This design was run with modified .lib files in place of the original ASAP7 PDK's. Gate delays, capacitances and power were changed (see the excerpt below), so these are not the results of the original ASAP7. The PDK's .lef, .gds and wire RC files are unchanged.

`src/rtl/axis_elastic_fifo.sv`:
```
// rtl/axis_elastic_fifo.sv - DEPTH-entry AXI-Stream elastic FIFO with packet-boundary tracking
//
// Ports:
//   clk, rst              single clock, synchronous active-high reset
//   s_valid/s_ready       upstream handshake; s_data/s_last carry the beat
//   m_valid/m_ready       downstream handshake; m_data/m_last show the head entry
//   level                 number of stored entries
//   almost_full           registered, level >= AFULL_THRESH
//   pkt_count             stored entries whose last flag is set
module axis_elastic_fifo #(
    parameter int DATA_W       = 32,
    parameter int DEPTH        = 4,
    parameter int AFULL_THRESH = 3
) (
    input  logic                       clk,
    input  logic                       rst,
    input  logic                       s_valid,
    output logic                       s_ready,
    input  logic [DATA_W-1:0]          s_data,
    input  logic                       s_last,
    output logic                       m_valid,
    input  logic                       m_ready,
    output logic [DATA_W-1:0]          m_data,
    output logic                       m_last,
    output logic [$clog2(DEPTH+1)-1:0] level,
    output logic                       almost_full,
    output logic [$clog2(DEPTH+1)-1:0] pkt_count
);

    localparam int PTR_W = $clog2(DEPTH);
    localparam int LVL_W = $clog2(DEPTH+1);
    localparam logic [LVL_W-1:0] FULL_LVL  = LVL_W'(DEPTH);
    localparam logic [LVL_W-1:0] AFULL_LVL = LVL_W'(AFULL_THRESH);

    logic [DATA_W-1:0] mem_data [DEPTH];
    logic              mem_last [DEPTH];
    logic [PTR_W-1:0]  wr_ptr;
    logic [PTR_W-1:0]  rd_ptr;
    logic [LVL_W-1:0]  level_next;
    logic [LVL_W-1:0]  pkt_next;
    logic              push;
    logic              pop;

    // Both ready and valid come from registered level only, so the two
    // sides never see each other's handshake combinationally.
    assign s_ready = (level != FULL_LVL);
    assign m_valid = (level != '0);
    assign m_data  = mem_data[rd_ptr];
    assign m_last  = mem_last[rd_ptr];

    assign push = s_valid & s_ready;
    assign pop  = m_valid & m_ready;

    always_comb begin
        level_next = level;
        case ({push, pop})
            2'b10:   level_next = level + LVL_W'(1);
            2'b01:   level_next = level - LVL_W'(1);
            default: level_next = level;
        endcase
    end

    always_comb begin
        pkt_next = pkt_count;
        case ({push & s_last, pop & m_last})
            2'b10:   pkt_next = pkt_count + LVL_W'(1);
            2'b01:   pkt_next = pkt_count - LVL_W'(1);
            default: pkt_next = pkt_count;
        endcase
    end

    // Storage needs no reset; entries are only observed while counted in level.
    always_ff @(posedge clk) begin
        if (push) begin
            mem_data[wr_ptr] <= s_data;
            mem_last[wr_ptr] <= s_last;
        end
    end

    // Pointers are exactly log2(DEPTH) bits so they wrap for free.
    always_ff @(posedge clk) begin
        if (rst) begin
            wr_ptr      <= '0;
            rd_ptr      <= '0;
            level       <= '0;
            pkt_count   <= '0;
            almost_full <= 1'b0;
        end else begin
            if (push) wr_ptr <= wr_ptr + PTR_W'(1);
            if (pop)  rd_ptr <= rd_ptr + PTR_W'(1);
            level       <= level_next;
            pkt_count   <= pkt_next;
            almost_full <= (level_next >= AFULL_LVL);
        end
    end

endmodule

```
`config.mk`:
```
export PLATFORM = asap7
export DESIGN_NAME = axis_elastic_fifo
export DESIGN_NICKNAME = d
export VERILOG_FILES = /design/src/rtl/axis_elastic_fifo.sv
export SDC_FILE = /design/constraint.sdc
export NUM_CORES = 1
export LEC_CHECK = 0
export BUFFER_PORTS_ARGS = -buffer_cell BUFx4_ASAP7_75t_R
export CAP_MARGIN = 20
export CORE_MARGIN = 0.5
export CORE_UTILIZATION = 25
export CORNER = WC
export DETAILED_ROUTE_END_ITERATION = 12
export PLACE_DENSITY = 0.41
export RECOVER_POWER = 25
export SETUP_SLACK_MARGIN = 30.0
export SLEW_MARGIN = 20
export SYNTH_ARGS = -nofsm -noshare
export SYNTH_HDL_FRONTEND = slang
export SYNTH_SLANG_ARGS = --single-unit
export WC_NLDM_LIB_FILES = /design/modified/asap7sc7p5t_AO_RVT_SS_nldm_211120.lib /design/modified/asap7sc7p5t_INVBUF_RVT_SS_nldm_220122.lib /design/modified/asap7sc7p5t_OA_RVT_SS_nldm_211120.lib /design/modified/asap7sc7p5t_SIMPLE_RVT_SS_nldm_211120.lib /design/modified/asap7sc7p5t_SEQ_RVT_SS_nldm_220123.lib
```
`constraint.sdc`:
```
# times in ps, capacitances in fF
create_clock -name clk -period 870 [get_ports clk]
set_input_delay 43.5 -clock clk [delete_from_list [all_inputs] [get_ports clk]]
set_output_delay 43.5 -clock clk [all_outputs]
set_load 1 [all_outputs]
```
`asap7_excerpts/config.mk`:
```
# Some lines of asap7/config.mk
# The design's config.mk overrides what is set with ?=.
export DONT_USE_CELLS          = *x1p*_ASAP7* *xp*_ASAP7*
export DONT_USE_CELLS          += SDF* ICG*
export MIN_ROUTING_LAYER       ?= M2
export MIN_CLK_ROUTING_LAYER   ?= M4
export MAX_ROUTING_LAYER       ?= M7
```
`asap7_excerpts/tech.lef`:
```
# Some lines of asap7/lef/asap7_tech_1x_201209.lef
LAYER M2
  TYPE ROUTING ;
  DIRECTION HORIZONTAL ;
  WIDTH 0.018 ;
  PITCH 0.045 0.036 ;
END M2
LAYER M3
  TYPE ROUTING ;
  DIRECTION VERTICAL ;
  PITCH 0.036 ;
  WIDTH 0.018 ;
END M3
LAYER M4
  TYPE ROUTING ;
  DIRECTION HORIZONTAL ;
  PITCH 0.048 ;
  WIDTH 0.024 ;
END M4
LAYER M5
  TYPE ROUTING ;
  DIRECTION VERTICAL ;
  PITCH 0.048 ;
  WIDTH 0.024 ;
END M5
LAYER M6
  TYPE ROUTING ;
  DIRECTION HORIZONTAL ;
  PITCH 0.064 ;
  WIDTH 0.032 ;
END M6
LAYER M7
  TYPE ROUTING ;
  DIRECTION VERTICAL ;
  PITCH 0.064 ;
  WIDTH 0.032 ;
  TYPE ROUTING ;
  DIRECTION VERTICAL ;
END M7
# Some lines of asap7/lef/asap7sc7p5t_28_R_1x_220121a.lef
SITE asap7sc7p5t
  CLASS CORE ;
  SIZE 0.054 BY 0.270 ;
END asap7sc7p5t
```
`asap7_excerpts/setRC.tcl`:
```
# Some lines of asap7/setRC.tcl
# Resistance in kohm and capacitance in fF, per um of wire. Final timing uses extracted values instead.
set_layer_rc -layer M2 -resistance 4.62311E-02 -capacitance 1.84542E-01
set_layer_rc -layer M3 -resistance 3.63251E-02 -capacitance 1.53955E-01
set_layer_rc -layer M4 -resistance 2.03083E-02 -capacitance 1.89434E-01
set_layer_rc -layer M5 -resistance 1.93005E-02 -capacitance 1.71593E-01
set_layer_rc -layer M6 -resistance 1.18619E-02 -capacitance 1.76146E-01
set_layer_rc -layer M7 -resistance 1.25311E-02 -capacitance 1.47030E-01
set_wire_rc -signal -resistance 3.23151E-02 -capacitance 1.73323E-01
set_wire_rc -clock -resistance 5.13971E-02 -capacitance 1.44549E-01
```
`asap7_excerpts/modified/cells.lib`:
```
/* Modified .lib (not the original ASAP7 values) */
/* Excerpt of the modified library that the flow read. It holds, for a selection of cell families,
   the type with the most total area after synthesis (run 1). It also covers part of the worst setup
   path after layout (run 1). Delay tables are given for some arcs of that path, cut to the rows and
   columns near its slews and loads. Where several tables fit an arc's edges, the slowest sets its
   delay; tables that set no delay on this path are left out. The other tables are samples, cut to
   their first index points. All files have the units and conditions of the first. Everything else
   is left out. */
/* /design/modified/asap7sc7p5t_AO_RVT_SS_nldm_211120.lib (modified) */
library (asap7sc7p5t_AO_RVT_SS_nldm_211120) {
  delay_model : table_lookup;
  capacitive_load_unit (1,ff);
  leakage_power_unit : "1pW";
  time_unit : "1ps";
  voltage_unit : "1V";
  input_threshold_pct_fall : 50;
  input_threshold_pct_rise : 50;
  nom_voltage : 0.63;
  output_threshold_pct_fall : 50;
  output_threshold_pct_rise : 50;
  slew_lower_threshold_pct_fall : 10;
  slew_lower_threshold_pct_rise : 10;
  slew_upper_threshold_pct_fall : 90;
  slew_upper_threshold_pct_rise : 90;
  lu_table_template (delay_template_7x7_x1) {
    variable_1 : input_net_transition;
    variable_2 : total_output_net_capacitance;
  }
  power_lut_template (power_template_7x7_x1) {
    variable_1 : input_transition_time;
    variable_2 : total_output_net_capacitance;
  }
  cell (AO21x1_ASAP7_75t_R) {
    area : 0.08748;
    leakage_power () {
      value : 2058.29;
    }
    pin (Y) {
      direction : output;
      function : "(A1 * A2) + (B)";
      timing () {
        related_pin : "B";
        timing_sense : positive_unate;
        timing_type : combinational;
        when : "(!A1 * A2)";
        cell_fall (delay_template_7x7_x1) {
          index_1 ("20, 40, 80");
          index_2 ("0.72, 1.44");
          values ( \
            "31.4106, 35.5804", \
            "35.6467, 39.8186", \
            "41.7602, 46.2345" \
          );
        }
      }
      internal_power () {
        related_pin : "B";
        when : "(!A1 * !A2)";
        rise_power (power_template_7x7_x1) {
          index_1 ("5, 10");
          index_2 ("0.72, 1.44, 2.88");
          values ( \
            "0.0858701, 0.088687, 0.0908398", \
            "0.0833827, 0.0863087, 0.0886649" \
          );
        }
      }
    }
    pin (A1) {
      direction : input;
      capacitance : 0.555666;
      rise_capacitance : 0.555666;
      fall_capacitance : 0.547625;
    }
    pin (A2) {
      direction : input;
      capacitance : 0.570512;
      rise_capacitance : 0.570255;
      fall_capacitance : 0.570512;
    }
    pin (B) {
      direction : input;
      capacitance : 0.571472;
      rise_capacitance : 0.567368;
      fall_capacitance : 0.571472;
    }
  }
}
/* /design/modified/asap7sc7p5t_INVBUF_RVT_SS_nldm_220122.lib (modified) */
library (asap7sc7p5t_INVBUF_RVT_SS_nldm_211120) {
  lu_table_template (delay_template_7x7_x1) {
    variable_1 : input_net_transition;
    variable_2 : total_output_net_capacitance;
  }
  cell (BUFx10_ASAP7_75t_R) {
    area : 0.20412;
    pin (Y) {
      direction : output;
      function : "A";
      timing () {
        related_pin : "A";
        timing_sense : positive_unate;
        timing_type : combinational;
        cell_rise (delay_template_7x7_x1) {
          index_1 ("80, 160");
          index_2 ("11.52, 23.04");
          values ( \
            "63.6836, 73.0855", \
            "82.4001, 92.1578" \
          );
        }
      }
    }
    pin (A) {
      direction : input;
      capacitance : 1.33704;
      rise_capacitance : 1.33704;
      fall_capacitance : 1.33677;
    }
  }
  cell (BUFx12f_ASAP7_75t_R) {
    area : 0.26244;
    leakage_power () {
      value : 17991.5;
    }
    pin (Y) {
      direction : output;
      function : "A";
    }
    pin (A) {
      direction : input;
      capacitance : 2.58919;
      rise_capacitance : 2.58919;
      fall_capacitance : 2.58804;
    }
  }
  cell (INVx1_ASAP7_75t_R) {
    area : 0.04374;
    leakage_power () {
      value : 1378.96;
    }
    pin (Y) {
      direction : output;
      function : "!A";
      timing () {
        related_pin : "A";
        timing_sense : negative_unate;
        timing_type : combinational;
        cell_rise (delay_template_7x7_x1) {
          index_1 ("5, 10");
          index_2 ("0.72, 1.44");
          values ( \
            "12.42, 18.2791", \
            "14.6319, 20.5314" \
          );
        }
      }
    }
    pin (A) {
      direction : input;
      capacitance : 0.549828;
      rise_capacitance : 0.549828;
      fall_capacitance : 0.549206;
    }
  }
}
/* /design/modified/asap7sc7p5t_OA_RVT_SS_nldm_211120.lib (modified) */
library (asap7sc7p5t_OA_RVT_SS_nldm_211120) {
  lu_table_template (delay_template_7x7_x1) {
    variable_1 : input_net_transition;
    variable_2 : total_output_net_capacitance;
  }
  cell (OA211x2_ASAP7_75t_R) {
    area : 0.11664;
    leakage_power () {
      value : 3816.02;
    }
    pin (Y) {
      direction : output;
      function : "(A1 * B * C) + (A2 * B * C)";
    }
    pin (A1) {
      direction : input;
      capacitance : 0.452518;
      rise_capacitance : 0.450054;
      fall_capacitance : 0.452518;
    }
    pin (A2) {
      direction : input;
      capacitance : 0.481403;
      rise_capacitance : 0.481403;
      fall_capacitance : 0.480953;
    }
    pin (B) {
      direction : input;
      capacitance : 0.364942;
      rise_capacitance : 0.364942;
      fall_capacitance : 0.359935;
    }
    pin (C) {
      direction : input;
      capacitance : 0.375156;
      rise_capacitance : 0.375156;
      fall_capacitance : 0.368269;
    }
  }
  cell (OA21x2_ASAP7_75t_R) {
    area : 0.10206;
    pin (Y) {
      direction : output;
      function : "(A1 * B) + (A2 * B)";
      timing () {
        related_pin : "A2";
        timing_sense : positive_unate;
        timing_type : combinational;
        cell_rise (delay_template_7x7_x1) {
          index_1 ("20, 40, 80");
          index_2 ("2.88, 5.76, 11.52, 23.04");
          values ( \
            "37.76, 47.2567, 65.0472, 99.9267", \
            "43.6774, 53.1436, 70.8833, 105.791", \
            "52.9539, 62.622, 80.4531, 115.222" \
          );
        }
      }
    }
    pin (A1) {
      direction : input;
      capacitance : 0.513005;
      rise_capacitance : 0.508331;
      fall_capacitance : 0.513005;
    }
    pin (A2) {
      direction : input;
      capacitance : 0.542924;
      rise_capacitance : 0.542924;
      fall_capacitance : 0.542145;
    }
    pin (B) {
      direction : input;
      capacitance : 0.531608;
      rise_capacitance : 0.531608;
      fall_capacitance : 0.525547;
    }
  }
}
/* /design/modified/asap7sc7p5t_SIMPLE_RVT_SS_nldm_211120.lib (modified) */
library (asap7sc7p5t_SIMPLE_RVT_SS_nldm_211120) {
  lu_table_template (delay_template_7x7_x1) {
    variable_1 : input_net_transition;
    variable_2 : total_output_net_capacitance;
  }
  power_lut_template (power_template_7x7_x1) {
    variable_1 : input_transition_time;
    variable_2 : total_output_net_capacitance;
  }
  cell (AND3x1_ASAP7_75t_R) {
    area : 0.08748;
    pin (Y) {
      direction : output;
      function : "(A * B * C)";
      timing () {
        related_pin : "C";
        timing_sense : positive_unate;
        timing_type : combinational;
        cell_rise (delay_template_7x7_x1) {
          index_1 ("40, 80, 160");
          index_2 ("11.52, 23.04");
          values ( \
            "140.556, 231.891", \
            "148.964, 240.163", \
            "161.799, 253.182" \
          );
        }
      }
    }
    pin (A) {
      direction : input;
      capacitance : 0.532208;
      rise_capacitance : 0.530635;
      fall_capacitance : 0.532208;
    }
    pin (B) {
      direction : input;
      capacitance : 0.495799;
      rise_capacitance : 0.495799;
      fall_capacitance : 0.486924;
    }
    pin (C) {
      direction : input;
      capacitance : 0.495033;
      rise_capacitance : 0.495033;
      fall_capacitance : 0.484443;
    }
  }
  cell (AND3x4_ASAP7_75t_R) {
    area : 0.20412;
    leakage_power () {
      value : 8856.2;
    }
    pin (Y) {
      direction : output;
      function : "(A * B * C)";
    }
    pin (A) {
      direction : input;
      capacitance : 0.901761;
      rise_capacitance : 0.901309;
      fall_capacitance : 0.901761;
    }
    pin (B) {
      direction : input;
      capacitance : 0.861011;
      rise_capacitance : 0.861011;
      fall_capacitance : 0.829104;
    }
    pin (C) {
      direction : input;
      capacitance : 0.891916;
      rise_capacitance : 0.891916;
      fall_capacitance : 0.858007;
    }
  }
  cell (NAND2x1_ASAP7_75t_R) {
    area : 0.08748;
    leakage_power () {
      value : 2131.59;
    }
    pin (Y) {
      direction : output;
      function : "(!A) + (!B)";
    }
    pin (A) {
      direction : input;
      capacitance : 1.31336;
      rise_capacitance : 1.31336;
      fall_capacitance : 1.26724;
    }
    pin (B) {
      direction : input;
      capacitance : 1.31271;
      rise_capacitance : 1.31258;
      fall_capacitance : 1.31271;
    }
  }
  cell (NAND2x2_ASAP7_75t_R) {
    area : 0.1458;
    pin (Y) {
      direction : output;
      function : "(!A) + (!B)";
      timing () {
        related_pin : "A";
        timing_sense : negative_unate;
        timing_type : combinational;
        cell_rise (delay_template_7x7_x1) {
          index_1 ("80, 160");
          index_2 ("1.44, 2.88");
          values ( \
            "26.7553, 32.3782", \
            "36.395, 44.0542" \
          );
        }
      }
    }
    pin (A) {
      direction : input;
      capacitance : 2.54353;
      rise_capacitance : 2.54353;
      fall_capacitance : 2.45707;
    }
    pin (B) {
      direction : input;
      capacitance : 2.71355;
      rise_capacitance : 2.71355;
      fall_capacitance : 2.71027;
    }
  }
  cell (NOR2x1_ASAP7_75t_R) {
    area : 0.08748;
    leakage_power () {
      value : 2339.88;
    }
    pin (Y) {
      direction : output;
      function : "(!A * !B)";
      timing () {
        related_pin : "B";
        timing_sense : negative_unate;
        timing_type : combinational;
        cell_fall (delay_template_7x7_x1) {
          index_1 ("40, 80, 160");
          index_2 ("0.72, 1.44");
          values ( \
            "20.3917, 25.5437", \
            "27.615, 34.8685", \
            "38.0543, 47.9483" \
          );
        }
      }
      internal_power () {
        related_pin : "B";
        rise_power (power_template_7x7_x1) {
          index_1 ("5, 10, 20");
          index_2 ("0.72, 1.44, 2.88");
          values ( \
            "0.119972, 0.121718, 0.122677", \
            "0.116756, 0.11885, 0.120602", \
            "0.114161, 0.115864, 0.11848" \
          );
        }
      }
    }
    pin (A) {
      direction : input;
      capacitance : 0.996617;
      rise_capacitance : 0.967878;
      fall_capacitance : 0.996617;
    }
    pin (B) {
      direction : input;
      capacitance : 1.01299;
      rise_capacitance : 1.01299;
      fall_capacitance : 1.01117;
    }
  }
  cell (OR2x2_ASAP7_75t_R) {
    area : 0.08748;
    leakage_power () {
      value : 2568.56;
    }
    pin (Y) {
      direction : output;
      function : "(A) + (B)";
      timing () {
        related_pin : "A";
        timing_sense : positive_unate;
        timing_type : combinational;
        cell_rise (delay_template_7x7_x1) {
          index_1 ("5, 10, 20");
          index_2 ("1.44, 2.88");
          values ( \
            "21.7339, 26.1547", \
            "23.3028, 27.7194", \
            "26.2755, 30.6808" \
          );
        }
      }
    }
    pin (A) {
      direction : input;
      capacitance : 0.529798;
      rise_capacitance : 0.5204;
      fall_capacitance : 0.529798;
    }
    pin (B) {
      direction : input;
      capacitance : 0.54524;
      rise_capacitance : 0.54524;
      fall_capacitance : 0.544113;
    }
  }
  cell (XNOR2x2_ASAP7_75t_R) {
    area : 0.16038;
    leakage_power () {
      value : 4001.55;
    }
    pin (Y) {
      direction : output;
      function : "(A * B) + (!A * !B)";
      timing () {
        related_pin : "A";
        timing_sense : positive_unate;
        timing_type : combinational;
        when : "B";
        cell_rise (delay_template_7x7_x1) {
          index_1 ("5, 10");
          index_2 ("1.44, 2.88");
          values ( \
            "23.5249, 27.8664", \
            "24.5012, 28.8443" \
          );
        }
      }
    }
    pin (A) {
      direction : input;
      capacitance : 1.14578;
      rise_capacitance : 1.14475;
      fall_capacitance : 1.14578;
    }
    pin (B) {
      direction : input;
      capacitance : 1.09066;
      rise_capacitance : 1.09066;
      fall_capacitance : 0.982533;
    }
  }
}
/* /design/modified/asap7sc7p5t_SEQ_RVT_SS_nldm_220123.lib (modified) */
library (asap7sc7p5t_SEQ_RVT_SS_nldm_220123) {
  lu_table_template (delay_template_7x7) {
    variable_1 : input_net_transition;
    variable_2 : total_output_net_capacitance;
  }
  power_lut_template (passive_power_template_7x1) {
    variable_1 : input_transition_time;
  }
  cell (DFFHQNx1_ASAP7_75t_R) {
    area : 0.2916;
    leakage_power () {
      value : 4816.81;
    }
    pin (QN) {
      direction : output;
      function : "IQN";
      timing () {
        related_pin : "CLK";
        timing_sense : non_unate;
        timing_type : rising_edge;
        cell_fall (delay_template_7x7) {
          index_1 ("10, 20, 40");
          index_2 ("5.76, 11.52");
          values ( \
            "107.86, 138.118", \
            "111.369, 141.573", \
            "117.998, 148.257" \
          );
        }
      }
    }
    pin (CLK) {
      direction : input;
      capacitance : 0.527033;
      rise_capacitance : 0.526949;
      fall_capacitance : 0.527033;
      internal_power () {
        when : "(!D * !QN)";
        fall_power (passive_power_template_7x1) {
          index_1 ("5, 10");
          values ( \
            "0.509971, 0.507595" \
          );
        }
      }
    }
    pin (D) {
      direction : input;
      capacitance : 0.619177;
      rise_capacitance : 0.619177;
      fall_capacitance : 0.612015;
    }
    ff (IQN,IQNN) {
      clocked_on : "CLK";
      next_state : "!D";
    }
  }
}
```
Results with the modified .lib:
Use of the excerpt's cells after synthesis (run 1)
Cells by type
  DFFHQNx1: number 145, total area 42.282 um^2
  AO21x1: number 182, total area 15.921 um^2
  NOR2x1: number 163, total area 14.259 um^2
  OA211x2: number 35, total area 4.082 um^2
  INVx1: number 81, total area 3.543 um^2
  NAND2x1: number 38, total area 3.324 um^2
  BUFx12f: number 7, total area 1.837 um^2
  AND3x4: number 4, total area 0.816 um^2
  XNOR2x2: number 5, total area 0.802 um^2
  OA21x2: number 5, total area 0.510 um^2
  AND3x1: number 5, total area 0.437 um^2
  OR2x2: number 5, total area 0.437 um^2
  NAND2x2: number 1, total area 0.146 um^2
  types not in the excerpt (17): number 90, total area 8.923 um^2
  total: number 766, total area 97.322 um^2

Worst setup path after layout (run 1), arc by arc
With extracted wires. A load is pins plus wire; the timer also models wire resistance, so a delay can differ from the table's value at that load.
Start of the path
  kind: flip-flop to flip-flop
  launch clock arrival: 151.5 ps
Arcs
  DFFHQNx1: timing arc CLK to QN, edges rise to fall, wire delay to the input 0.0 ps, input transition 28.7 ps, output load 7.57 fF, cell delay 123.2 ps
  NAND2x2: timing arc A to Y, edges fall to rise, wire delay to the input 1.0 ps, input transition 99.4 ps, output load 2.66 fF, cell delay 34.3 ps
  OA21x2: timing arc A2 to Y, edges rise to rise, wire delay to the input 0.1 ps, input transition 37.0 ps, output load 6.79 fF, cell delay 55.1 ps
  AND3x1: timing arc C to Y, edges rise to rise, wire delay to the input 0.8 ps, input transition 55.6 ps, output load 21.27 fF, cell delay 218.5 ps
  BUFx2: timing arc A to Y, edges rise to rise, wire delay to the input 1.8 ps, input transition 402.4 ps, output load 17.03 fF, cell delay 156.8 ps
  BUFx10: timing arc A to Y, edges rise to rise, wire delay to the input 2.5 ps, input transition 153.7 ps, output load 14.46 fF, cell delay 82.0 ps
  NOR2x1: timing arc B to Y, edges rise to fall, wire delay to the input 4.6 ps, input transition 43.1 ps, output load 0.63 fF, cell delay 20.3 ps
  AO21x1: timing arc B to Y, edges fall to fall, wire delay to the input 0.0 ps, input transition 21.2 ps, output load 0.69 fF, cell delay 31.5 ps
End of the path
  arrival: 883.9 ps
  data required time: 1012.4 ps
  setup slack: 128.4 ps

Results with the modified .lib:
==> run summary, run 1 <==
The number of setup violations in the final report came out at 0. The layout net count is 966. The internal power of the cells totals 0.000478 W. The max-slew violation total from the final report is 22.

The sum of negative setup slack is 0 ps. The share of the Yosys chip area taken by registers is 43.4%. The clock passes through at most 2 buffers. The type of the tightest min-delay check is in2reg. After detailed routing, the number of remaining DRC violations is 0. The number of port buffers is 78. The via count of the first global-routing pass is 6071. Routability-driven placement finished with a final weighted congestion of 0.504. The TritonCTS clock tree is built. In this run the power spent charging and discharging nets is 0.000191 W. The area of the die is 430 um^2. The flow ran to the end, but the final reports show violations.

The first global-routing pass estimated 3020 um of wire. The number of cells traversed by the worst register-to-register path came out at 7. The mapped netlist covers 97.3 um^2.

The detailed router used layers up to and including M5. After clock tree synthesis, the clock-pin slew on the worst setup and hold paths is 29 ps. The logic gate share of total power is 28.9%.

The slew at the pin closest to its max-slew limit is 403 ps. The source of the worst hold timing path is s_data[9]. The worst pin sits at a relative slew slack of -25.8%. The post-detailed-route via-to-cell ratio came out at 5.98. The die is 20.7 um tall. The highest fanout seen on the critical path is 22.

The count of nets left with antenna violations once routing finished came out at 0. The final route contains 6485 vias. The repair_antennas step left the layout with diodes totalling 0.

The number of instances in the synthesized netlist is 766. The largest stage delay on the critical path came out at 218 ps. The signal on the critical path passes through NAND2x2 -> OA21x2 -> AND3x1 -> BUFx2 -> BUFx10 -> NOR2x1 -> AO21x1.

The number of placed instances with taps included is 945. In this run the critical register-to-register path is launched from level[0]. The number of flip-flops and latches in the synthesized netlist came out at 145. The first detailed-routing pass ran for 4 iterations. The detailed router finished its first iteration with 107 violations. Across the run, the number of max-cap violations was 0.

The clock latency on the worst-skew pair is 152 ps. The post-detailed-placement half-perimeter wirelength came out at 1200 um. The worst path required time came out at 1012 ps. Buffers inserted during clock tree synthesis total 17. During I/O placement, the number of pins put on the boundary was 79.

Summed over all nets, wire length on M4 after detailed routing comes to 81 um. The worst setup path is captured at a register. Leaving out fill and tap cells, the most frequent cell in the layout is AO21x1_ASAP7_75t_R. Fill cells in the final layout number 1878.

After global routing the overflow that remains totals 0. The checks that failed: slew limit. The layout cell share with drive strength beyond 1 is 33.0%. The tree is rooted in a BUFx4_ASAP7_75t_R. The worst clock skew on the final layout is 10.0 ps. Entering global routing, the biggest net connects 54 pins. The post-layout minimum cycle time is 742 ps. In the global route stage, overall resource usage came out at 5.54%. The net count after synthesis is 803. For this design the ratio of total power to cell area is 5700 mW/mm^2. The total M3 wirelength after detailed routing came out at 833 um. For this run, the top clock speed supported by timing is 1.35 GHz.

The routed design has 1890 um of wire. The warning count from the yosys run came out at 1. The core region area came out at 382 um^2.

The startpoint of the most critical setup path is level[0]. The slowest stage of the critical path belongs to the cell AND3x1_ASAP7_75t_R. The finished layout holds 1085 standard cells, fillers aside.

The row count is 72. The synthesis-to-layout area growth is 21.0%. The H-tree generated during clock tree synthesis spans 4 levels. The horizontal extent of the die came out at 20.7 um. The worst setup path is of the reg2reg kind. Clock tree synthesis found a total of 145 sinks.

The proportion of total power due to net switching is 28.4%. The share of the cycle needed by the critical path after routing is 85.2%. Setup repair after global routing left no endpoint under its margin. The routed length per placed instance came out at 1.74 um.

The peak supply drop is 1.25 mV. STA classifies the critical path startpoint as a register. The arrival time of data at the critical path endpoint came out at 884 ps. The worst hold path stage count came out at 4. The clock network fraction of design power is 23.4%.

The synthesized area per cell came out at 0.127 um^2. The initial cell density of the core came out at 25.5%. The relative contribution of sequential cells to total power came out at 47.8%. The number of failing hold endpoints at the final stage was 0. The total of cells resized after clock tree synthesis came out at 0. In the final routing, the length of wire on M2 measures 925 um. In the layout the commonest cells are AO21x1_ASAP7_75t_R (182), NOR2x1_ASAP7_75t_R (163), DFFHQNx1_ASAP7_75t_R (143).

The static leakage came out at 2200 nW. The unique cell type count in the Yosys netlist is 30.
-- power groups by stage --
stage                     logic, W  clock network (W)  registers (W)
after floorplan           0.000148                  0       0.000321
after global routing      0.000206           0.000165       0.000324
after global placement    0.000182                  0       0.000328
after CTS                 0.000194           0.000161       0.000321
final                     0.000194           0.000157       0.000321
after detailed placement  0.000183                  0       0.000327
-- synthesized netlist by cell type --
cell | count | share of area (%)
OA211x2_ASAP7_75t_R | 35 | 4.2
AO21x1_ASAP7_75t_R | 182 | 16
OR2x2_ASAP7_75t_R | 5 | 0.45
NAND2x1_ASAP7_75t_R | 38 | 3.4
BUFx2_ASAP7_75t_R | 20 | 1.5
AND4x1_ASAP7_75t_R | 1 | 0.10
AO21x2_ASAP7_75t_R | 18 | 1.9
NAND2x2_ASAP7_75t_R | 1 | 0.15
AOI21x1_ASAP7_75t_R | 1 | 0.12
DFFHQNx1_ASAP7_75t_R | 145 | 43
BUFx6f_ASAP7_75t_R | 4 | 0.60
OR4x1_ASAP7_75t_R | 2 | 0.21
XOR2x2_ASAP7_75t_R | 1 | 0.16
AO32x1_ASAP7_75t_R | 1 | 0.12
OA221x2_ASAP7_75t_R | 1 | 0.24
BUFx4f_ASAP7_75t_R | 3 | 0.36
OR3x1_ASAP7_75t_R | 3 | 0.27
NAND3x1_ASAP7_75t_R | 1 | 0.16
AND2x2_ASAP7_75t_R | 9 | 0.81
INVx1_ASAP7_75t_R | 81 | 3.6
BUFx3_ASAP7_75t_R | 19 | 1.7
AND3x1_ASAP7_75t_R | 5 | 0.45
AOI221x1_ASAP7_75t_R | 2 | 0.42
AO22x1_ASAP7_75t_R | 1 | 0.13
XNOR2x2_ASAP7_75t_R | 5 | 0.82
OA21x2_ASAP7_75t_R | 5 | 0.52
AND3x4_ASAP7_75t_R | 4 | 0.84
NOR2x1_ASAP7_75t_R | 163 | 15
OAI21x1_ASAP7_75t_R | 3 | 0.36
BUFx12f_ASAP7_75t_R | 7 | 1.9
-- through the flow --
step	utilization [%]	hold slack (ps)	total power (W)	worst slack (ps)	instance area [um^2]
2_1_floorplan	-	53.4	0.000469	477	97.3
3_3_place_gp	27.3	94.9	0.000510	300	104
3_5_place_dp	27.4	95.3	0.000510	295	105
4_1_cts	30.5	0.0991	0.000676	178	117
5_1_grt	30.8	0.00704	0.000696	97.1	118
6_report	30.8	6.92	0.000671	128	118
-- logic make-up after synthesis --
family	after synthesis	synth area share, %
AOI/OAI and AO/OA	249	24.4
xor gates and xnor gates	6	0.989
buffers and inverters	134	9.69
DFF	145	43.4
and+or+nand+nor	232	21.5
-- critical path: cells and delay by family, from the launching register on --
family                 cells  cell delay (ps)
AOI/OAI and AO/OA          2               87
buffers and inverters      2              239
DFF                        1              123
and+or+nand+nor            3              273
-- area by class of cell --
cell class / count / area (um^2) / area share [%]
Multi-Input combinational cell: 487 / 45.5 / 38.6
Sequential cell: 145 / 42.3 / 35.9
Inverter: 81 / 3.56 / 3.02
Clock buffer: 19 / 4.24 / 3.60
Clock inverter: 12 / 0.889 / 0.755
Tap cell: 144 / 4.20 / 3.57
Timing Repair Buffer: 197 / 17.1 / 14.5
-- per-layer routing --
metal / GRT usage, % / up-vias
M1: - / 2812
M2: 13.7 / 3440
M3: 10.1 / 178
M4: 1.74 / 55
M5: 1.65 / 0
M6: 0 / 0
M7: 0 / -
-- repair_timing --
item / 4_1_cts / 5_1_grt
hold buffers: 93 / 14
endpoints found under the hold margin: 140 / 33
setup buffers: 0 / 0
-- sequential cells by signal, indices dropped and copies added, names as in the netlist, named ones only --
name,flops
almost_full,1
pkt_count,3
mem_last,4
wr_ptr,2
level,3
mem_data,128
rd_ptr,2
-- path summary, 6_finish.rpt --
path,endpoint,slack (ps)
max,mem_data[0][10],128
min,mem_data[0][9],7
max reg2reg,mem_data[0][10],128
min reg2reg,mem_data[0][8],102
Power figures use the tool's default switching activity.
==> inputs of run 2 (changes only) <==
--- a/config.mk
+++ b/config.mk
@@ -10,6 +10,7 @@
 export CORE_MARGIN = 0.5
 export CORE_UTILIZATION = 25
 export CORNER = WC
+export CTS_BUF_LIST = BUFx2_ASAP7_75t_R BUFx4_ASAP7_75t_R BUFx8_ASAP7_75t_R
 export DETAILED_ROUTE_END_ITERATION = 12
 export PLACE_DENSITY = 0.41
 export RECOVER_POWER = 25
Results with the modified .lib:
==> run 2 against run 1 <==
  * The run still ends with slew limit unresolved
  * Combinational power down 4%
  * Total power fell by 6.2%
  * Clock skew fell by 0.56 ps
  * Global-route usage is essentially flat
  * Clock power is 22% lower
  * Register-to-register slack improved by 3 ps
  * Routed wire length shrank 0.90%
  * Non-clock buffer count down 35
  * Via count fell by 2.7%
  * Largest power group unchanged
  * Highest routed layer unchanged
==> run summary, run 2 (synthesized netlist as in run 1, its figures left out) <==
The number of port buffers came to 78 (unchanged). The clock latency on the worst-skew pair came out at 140 ps (-11 ps). The startpoint of the most critical setup path is level[0].

The min-delay analysis places its worst path in the category in2reg. The checks that failed: slew limit. The number of buffers inserted by hold repair at cts is 71 (-24%).

The final wirelength was 1870 um (-0.90%). The core region area came out at 382 um^2 (unchanged). The via count of the first global-routing pass is 5972 (-1.6%). The routability congestion estimate from global placement came to 0.504 (unchanged). STA classifies the critical path startpoint as a register.

Leaving out fill and tap cells, the most frequent cell in the layout is AO21x1_ASAP7_75t_R. Walking the worst path, the cells encountered are NAND2x2 -> OA21x2 -> AND3x1 -> BUFx2 -> BUFx10 -> NOR2x1 -> AO21x1. The max-slew violation total from the final report is 22 (unchanged). The count of unresolved DRC violations after routing is 0 (unchanged). The global-route congestion overflow total came out at 0 (unchanged). The slew at the pin closest to its max-slew limit was 400 ps (-2.37 ps). The startpoint-to-endpoint class of the critical path is reg2reg. The total of cells resized after clock tree synthesis is 0 (unchanged). The wire length of the first global-routing pass is 3000 um (-0.66%). The sum of negative setup slack came to 0 ps (unchanged). The post-detailed-route via-to-cell ratio is 6.01 (+0.58%).

The vertical die dimension is 20.7 um (unchanged). The worst hold slack across all endpoints was 9.04 ps (+2.12 ps). The highest fanout seen on the critical path came to 22 (unchanged). The number of max-capacitance violations reported came out at 0 (unchanged). The number of flip-flops under the largest register name came to 128 (unchanged). The largest stage delay on the critical path is 218 ps (about the same). The DRC violation total after the first TritonRoute iteration came to 127 (+19%). The initial cell density of the core came out at 25.5% (unchanged). The flow ran to the end, but the final reports show violations. The length of routed wiring on M2 came out at 915 um (-1.1%).

The diode insertion count for antenna repair is 0 (unchanged). The number of setup violations in the final report came out at 0 (unchanged). The capture point of the worst path is mem_data[0][10]. The share of the cycle needed by the critical path after routing came out at 84.9% (-0.36 points). The layout net count is 931 (-3.6%). The maximum clock insertion buffer count came out at 2 (unchanged). The cell area power density is 5520 mW/mm^2 (-3.2%).

The worst path required time came out at 1003 ps (-10 ps). The H-tree depth is 4 (unchanged). Leaving out fill and tap cells, the most frequent cells in the layout are AO21x1_ASAP7_75t_R (182), NOR2x1_ASAP7_75t_R (163), DFFHQNx1_ASAP7_75t_R (143). The headroom to the max-slew limit came out at -25.1% (+0.74 points). The register-to-register path setup slack is 132 ps (+3 ps).

The number of cells traversed by the worst register-to-register path came to 7 (unchanged). The largest net degree at the start of global routing was 54 (unchanged). The number of buffers inserted during clock tree synthesis is 17 (unchanged).

Ranked by flip-flop count, first place goes to mem_data. The row count is 72 (unchanged). The M4 wire length was 83 um (+2.5%). STA classifies the critical path endpoint as a register. The arrival time of data at the critical path endpoint was 871 ps (-13 ps). Setup repair after global routing left no endpoint under its margin.

The total M3 wirelength after detailed routing is 830 um (-0.36%). The number of optimization iterations in the first detailed-route pass came out at 3 (-1). The post-layout minimum cycle time is 738 ps (-3.12 ps).

The tree is rooted in a BUFx4_ASAP7_75t_R. The count of non-filler cells in the finished layout is 1050 (-3.2%). The number of placed instances with taps included came out at 945 (unchanged). The final cell area excluding filler cells was 114 um^2 (-3.1%).

The peak supply drop is 1.19 mV (-5.2%). The routed length per placed instance came out at 1.78 um (+2.4%). The total global routing track utilization was 5.51% (-0.027 points).

The area of the die came out at 430 um^2 (unchanged). The horizontal extent of the die came to 20.7 um (unchanged). The post-CTS setup buffer count came out at 0 (unchanged). The static leakage is 2100 nW (-4.6%). The residual antenna-violating net count after detailed routing came to 0 (unchanged).

The synthesis-to-layout area growth came out at 17.2%. TritonCTS built the clock tree. The placed cell area came out at 105 um^2 (unchanged).

The startpoint identified for the worst register-to-register timing path is level[0]. The clock-pin slew on the worst setup and hold paths was 32 ps (+3 ps). The number of failing hold endpoints at the final stage is 0 (unchanged).

The end of the worst register-to-register path is mem_data[0][10]. The clock net sink count is 145 (unchanged). In the final layout, the registers with the most flip-flops are mem_data x128, mem_last x4.

The core utilization of the finished layout is 29.9% (-0.97 points). The number of fillers in the final layout was 1878 (unchanged). The count of pins on the block boundary came out at 79 (unchanged). The worst clock skew on the final layout is 9.44 ps (-0.562 ps). The post-detailed-placement half-perimeter wirelength came out at 1200 um (unchanged). The maximum frequency from static timing analysis is 1.35 GHz (+0.42%).

The number of vias in the routed layout came out at 6312 (-2.7%). The slowest stage of the critical path is the AND3x1_ASAP7_75t_R cell. The layout cell share with drive strength beyond 1 is 30.5% (-2.6 points).
[run 2: report_power, final]
group | internal [W] | total (W) | leakage [nW] | switching, W
logic | 0.000110 | 0.000187 | 1300 | 0.0000751
clock network | 0.0000555 | 0.000122 | 119 | 0.0000666
registers | 0.000276 | 0.000320 | 678 | 0.0000440
[run 2: worst min path at each step]
stage,from,to,slack (ps),cells past startpoint
2_1_floorplan,rst,wr_ptr[1],53,2
3_3_place_gp,rst,wr_ptr[1],95,3
3_5_place_dp,rst,wr_ptr[1],95,3
4_1_cts,s_data[26],mem_data[1][26],0.5,4
5_1_grt,m_ready,level[2],0.5,5
6_report,m_ready,level[2],9,5
[run 2: final cells by class]
class | count | area [um^2] | area share (%)
clock buffers | 17 | 2.90 | 2.54
clock inverters | 14 | 1.09 | 0.959
inverters | 81 | 3.56 | 3.12
multi-input cells | 487 | 45.5 | 39.9
flip-flops and latches | 145 | 42.3 | 37.1
well taps | 144 | 4.20 | 3.68
repair buffers | 162 | 14.5 | 12.7
[run 2: per-layer routing]
metal / GRT usage, % / part of all wire (%)
M2: 13.6 / 49
M3: 10.1 / 44
M4: 1.80 / 4.4
M5: 1.54 / 2.1
M6: 0 / 0
M7: 0 / 0
[run 2: critical path: cells and delay by family (launching register included)]
| kind | cells | cell delay [ps] |
|---|---|---|
| flip-flops | 1 | 124 |
| AND/OR/NAND/NOR | 3 | 272 |
| buffers and inverters | 2 | 237 |
| AO/OA/AOI/OAI | 2 | 87 |
[run 2: stage by stage]
stage	power (W)	setup slack, ps
after CTS	0.000635	189
after global routing	0.000654	98.9
final	0.000629	132
after global placement	0.000510	300
after detailed placement	0.000510	295
after floorplan	0.000469	477
==> inputs of run 3 (changes only) <==
==> constraint.sdc (replaced) <==
# times in ps, capacitances in fF
create_clock -name clk -period 682 [get_ports clk]
set_input_delay 34.1 -clock clk [delete_from_list [all_inputs] [get_ports clk]]
set_output_delay 34.1 -clock clk [all_outputs]
set_load 1 [all_outputs]
Results with the modified .lib:
==> run 3 against run 2 <==
  * The flow now finishes without violations
  * Clock power increased by 34%
  * Combinational power up 35%
  * Register-to-register slack improved by 6 ps
  * Worst setup slack got worse by 44 ps
  * Clock skew increased by 0.86 ps
  * Total power increased by 31%
==> run summary, run 3 (synthesized netlist as in run 1, its figures left out) <==
The static leakage is 2220 nW (+5.6%). The area of the die came out at 430 um^2 (unchanged). The top cell types in the final layout, fill and taps aside, are AO21x1_ASAP7_75t_R (182), NOR2x1_ASAP7_75t_R (163), DFFHQNx1_ASAP7_75t_R (143).

The wire length of the first global-routing pass came out at 3080 um (+2.8%). The via count of the first global-routing pass is 6205 (+3.9%). The total global routing track utilization came to 5.68% (+0.17 points).

The maximum clock insertion buffer count came to 2 (unchanged). Setup repair after global routing left no endpoint under its margin. The routed length per placed instance is 1.77 um (-0.46%). The count of unresolved DRC violations after routing is 0 (unchanged). The cell chosen for the clock root is BUFx4_ASAP7_75t_R. Ranked by flip-flop count, first place goes to mem_data. The number of buffers inserted during clock tree synthesis is 17 (unchanged). The arrival time of data at the critical path endpoint was 560 ps (-311 ps). The number of optimization iterations in the first detailed-route pass came to 4 (+1). The number of setup violations in the final report was 0 (unchanged). The worst path required time came out at 648 ps (-355 ps). The slew at the pin closest to its max-slew limit came out at 227 ps (-173 ps).

The largest registers in the layout are mem_data x128, mem_last x4. The number of cells traversed by the worst register-to-register path came out at 7 (unchanged). The diode insertion count for antenna repair came out at 0 (unchanged). The initial cell density of the core is 25.5% (unchanged). The horizontal extent of the die was 20.7 um (unchanged). The number of vias in the routed layout is 6574 (+4.2%).

The vertical die dimension came out at 20.7 um (unchanged). The clock-pin slew on the worst setup and hold paths came out at 34 ps (+3 ps). The peak supply drop is 1.40 mV (+18%). The number of buffers inserted by hold repair at cts is 96 (+35%).

The routability congestion estimate from global placement was 0.503 (-0.22%). The placed cell area is 105 um^2 (+0.43%). The worst hold slack across all endpoints came out at 9.90 ps (+0.862 ps). The worst clock skew on the final layout came to 10.3 ps (+0.860 ps). The number of port buffers came out at 78 (unchanged).

The cell area power density came out at 6950 mW/mm^2 (+26%). The headroom to the max-slew limit came out at 29.0% (+54 points). In this run the worst setup path terminates at m_data[17]. The largest net degree at the start of global routing came out at 73 (+35%).

STA classifies the critical path endpoint as an output port. The total power draw came out at 0.000822 W (+31%). The post-CTS setup buffer count is 0 (unchanged).

The sum of negative setup slack came out at 0 ps (unchanged). The synthesis-to-layout area growth came out at 21.7%. The residual antenna-violating net count after detailed routing was 0 (unchanged).

The final cell area excluding filler cells is 118 um^2 (+3.8%). The layout net count came to 976 (+4.8%). The final wirelength is 1940 um (+3.9%).

The post-layout minimum cycle time is 594 ps. The post-detailed-placement half-perimeter wirelength came to 1180 um (-1.6%). The core utilization of the finished layout came out at 31.0% (+1.1 points). The H-tree depth is 4 (unchanged). The global-route congestion overflow total is 0 (unchanged). TritonCTS built the clock tree.

The number of flip-flops under the largest register name came to 128 (unchanged). The number of failing hold endpoints at the final stage came out at 0 (unchanged). The worst setup path is of the reg2out kind. The worst setup path is launched from a register. The core region area came to 382 um^2 (unchanged). The register-to-register path setup slack came out at 138 ps (+6 ps).

The number of fillers in the final layout came to 1848 (-1.6%). The DRC violation total after the first TritonRoute iteration is 117 (-7.9%). The post-detailed-route via-to-cell ratio is 6.00 (-0.22%). In this run the worst hold path is classified as in2reg. The total of cells resized after clock tree synthesis is 0 (unchanged). The max-slew violation total from the final report came out at 0 (-100%).

The share of the cycle needed by the critical path after routing is 87.1%. Based on the critical path, the design can be clocked at up to 1.68 GHz. The layout cell share with drive strength beyond 1 came to 34.0% (+3.6 points). The end of the worst register-to-register path is mem_data[3][21]. The clock latency on the worst-skew pair came to 142 ps (+2 ps).

The run finished with clean final reports. The number of max-capacitance violations reported came out at 0 (unchanged). The highest fanout seen on the critical path was 56 (+150%). The startpoint of the lowest-slack register-to-register path is level[0]. The clock net sink count was 145 (unchanged).

The count of pins on the block boundary is 79 (unchanged). The row count is 72 (unchanged). The library cell used most frequently in the layout, excluding fill and tap cells, is AO21x1_ASAP7_75t_R.
## run 3: per-layer routing
| layer | routed length (um) | GRT usage (%) | vias to the layer above |
|---|---|---|---|
| M6 | 0 | 0 | 0 |
| M1 | - | - | 2833 |
| M2 | 956 | 14.2 | 3516 |
| M3 | 865 | 10.3 | 168 |
| M4 | 80 | 2.04 | 57 |
| M7 | 0 | 0 | - |
| M5 | 40 | 1.44 | 0 |
## run 3: stage by stage
step                std cells  setup WS, ps
floorplan                 766           289
global placement          942           185
detailed placement        945           178
CTS                      1073          79.2
global route             1096          64.7
finish                   1096          87.8
## run 3: worst min-delay path by stage
stage	from	end	slack, ps	cells after the start
6_report	s_data[2]	mem_data[0][2]	10	4
5_1_grt	s_data[15]	mem_data[2][15]	0.3	4
4_1_cts	s_data[19]	mem_data[3][19]	0.02	4
3_5_place_dp	rst	wr_ptr[1]	89	3
3_3_place_gp	rst	wr_ptr[1]	88	3
2_1_floorplan	rst	wr_ptr[1]	44	2
## run 3: power by group
part | internal (W) | switching, W
Combinational | 0.000149 | 0.000102
Sequential | 0.000352 | 0.0000538
Clock | 0.0000726 | 0.0000916
Total | 0.000573 | 0.000247
## run 3: worst max-delay path, stage by stage (launching register included)
cell and delay [ps]:
DFFHQNx3_ASAP7_75t_R 130, BUFx5_ASAP7_75t_R 117, OA211x2_ASAP7_75t_R 77, AO21x1_ASAP7_75t_R 36
BUFx4_ASAP7_75t_R 47
## run 3: area by class of cell
class	count	area [um^2]	area share (%)
Clock buffer	17	2.90	2.45
Clock inverter	15	1.57	1.33
Inverter	81	3.56	3.00
Multi-Input combinational cell	487	45.6	38.5
Sequential cell	145	42.3	35.7
Tap cell	144	4.20	3.55
Timing Repair Buffer	207	18.3	15.4
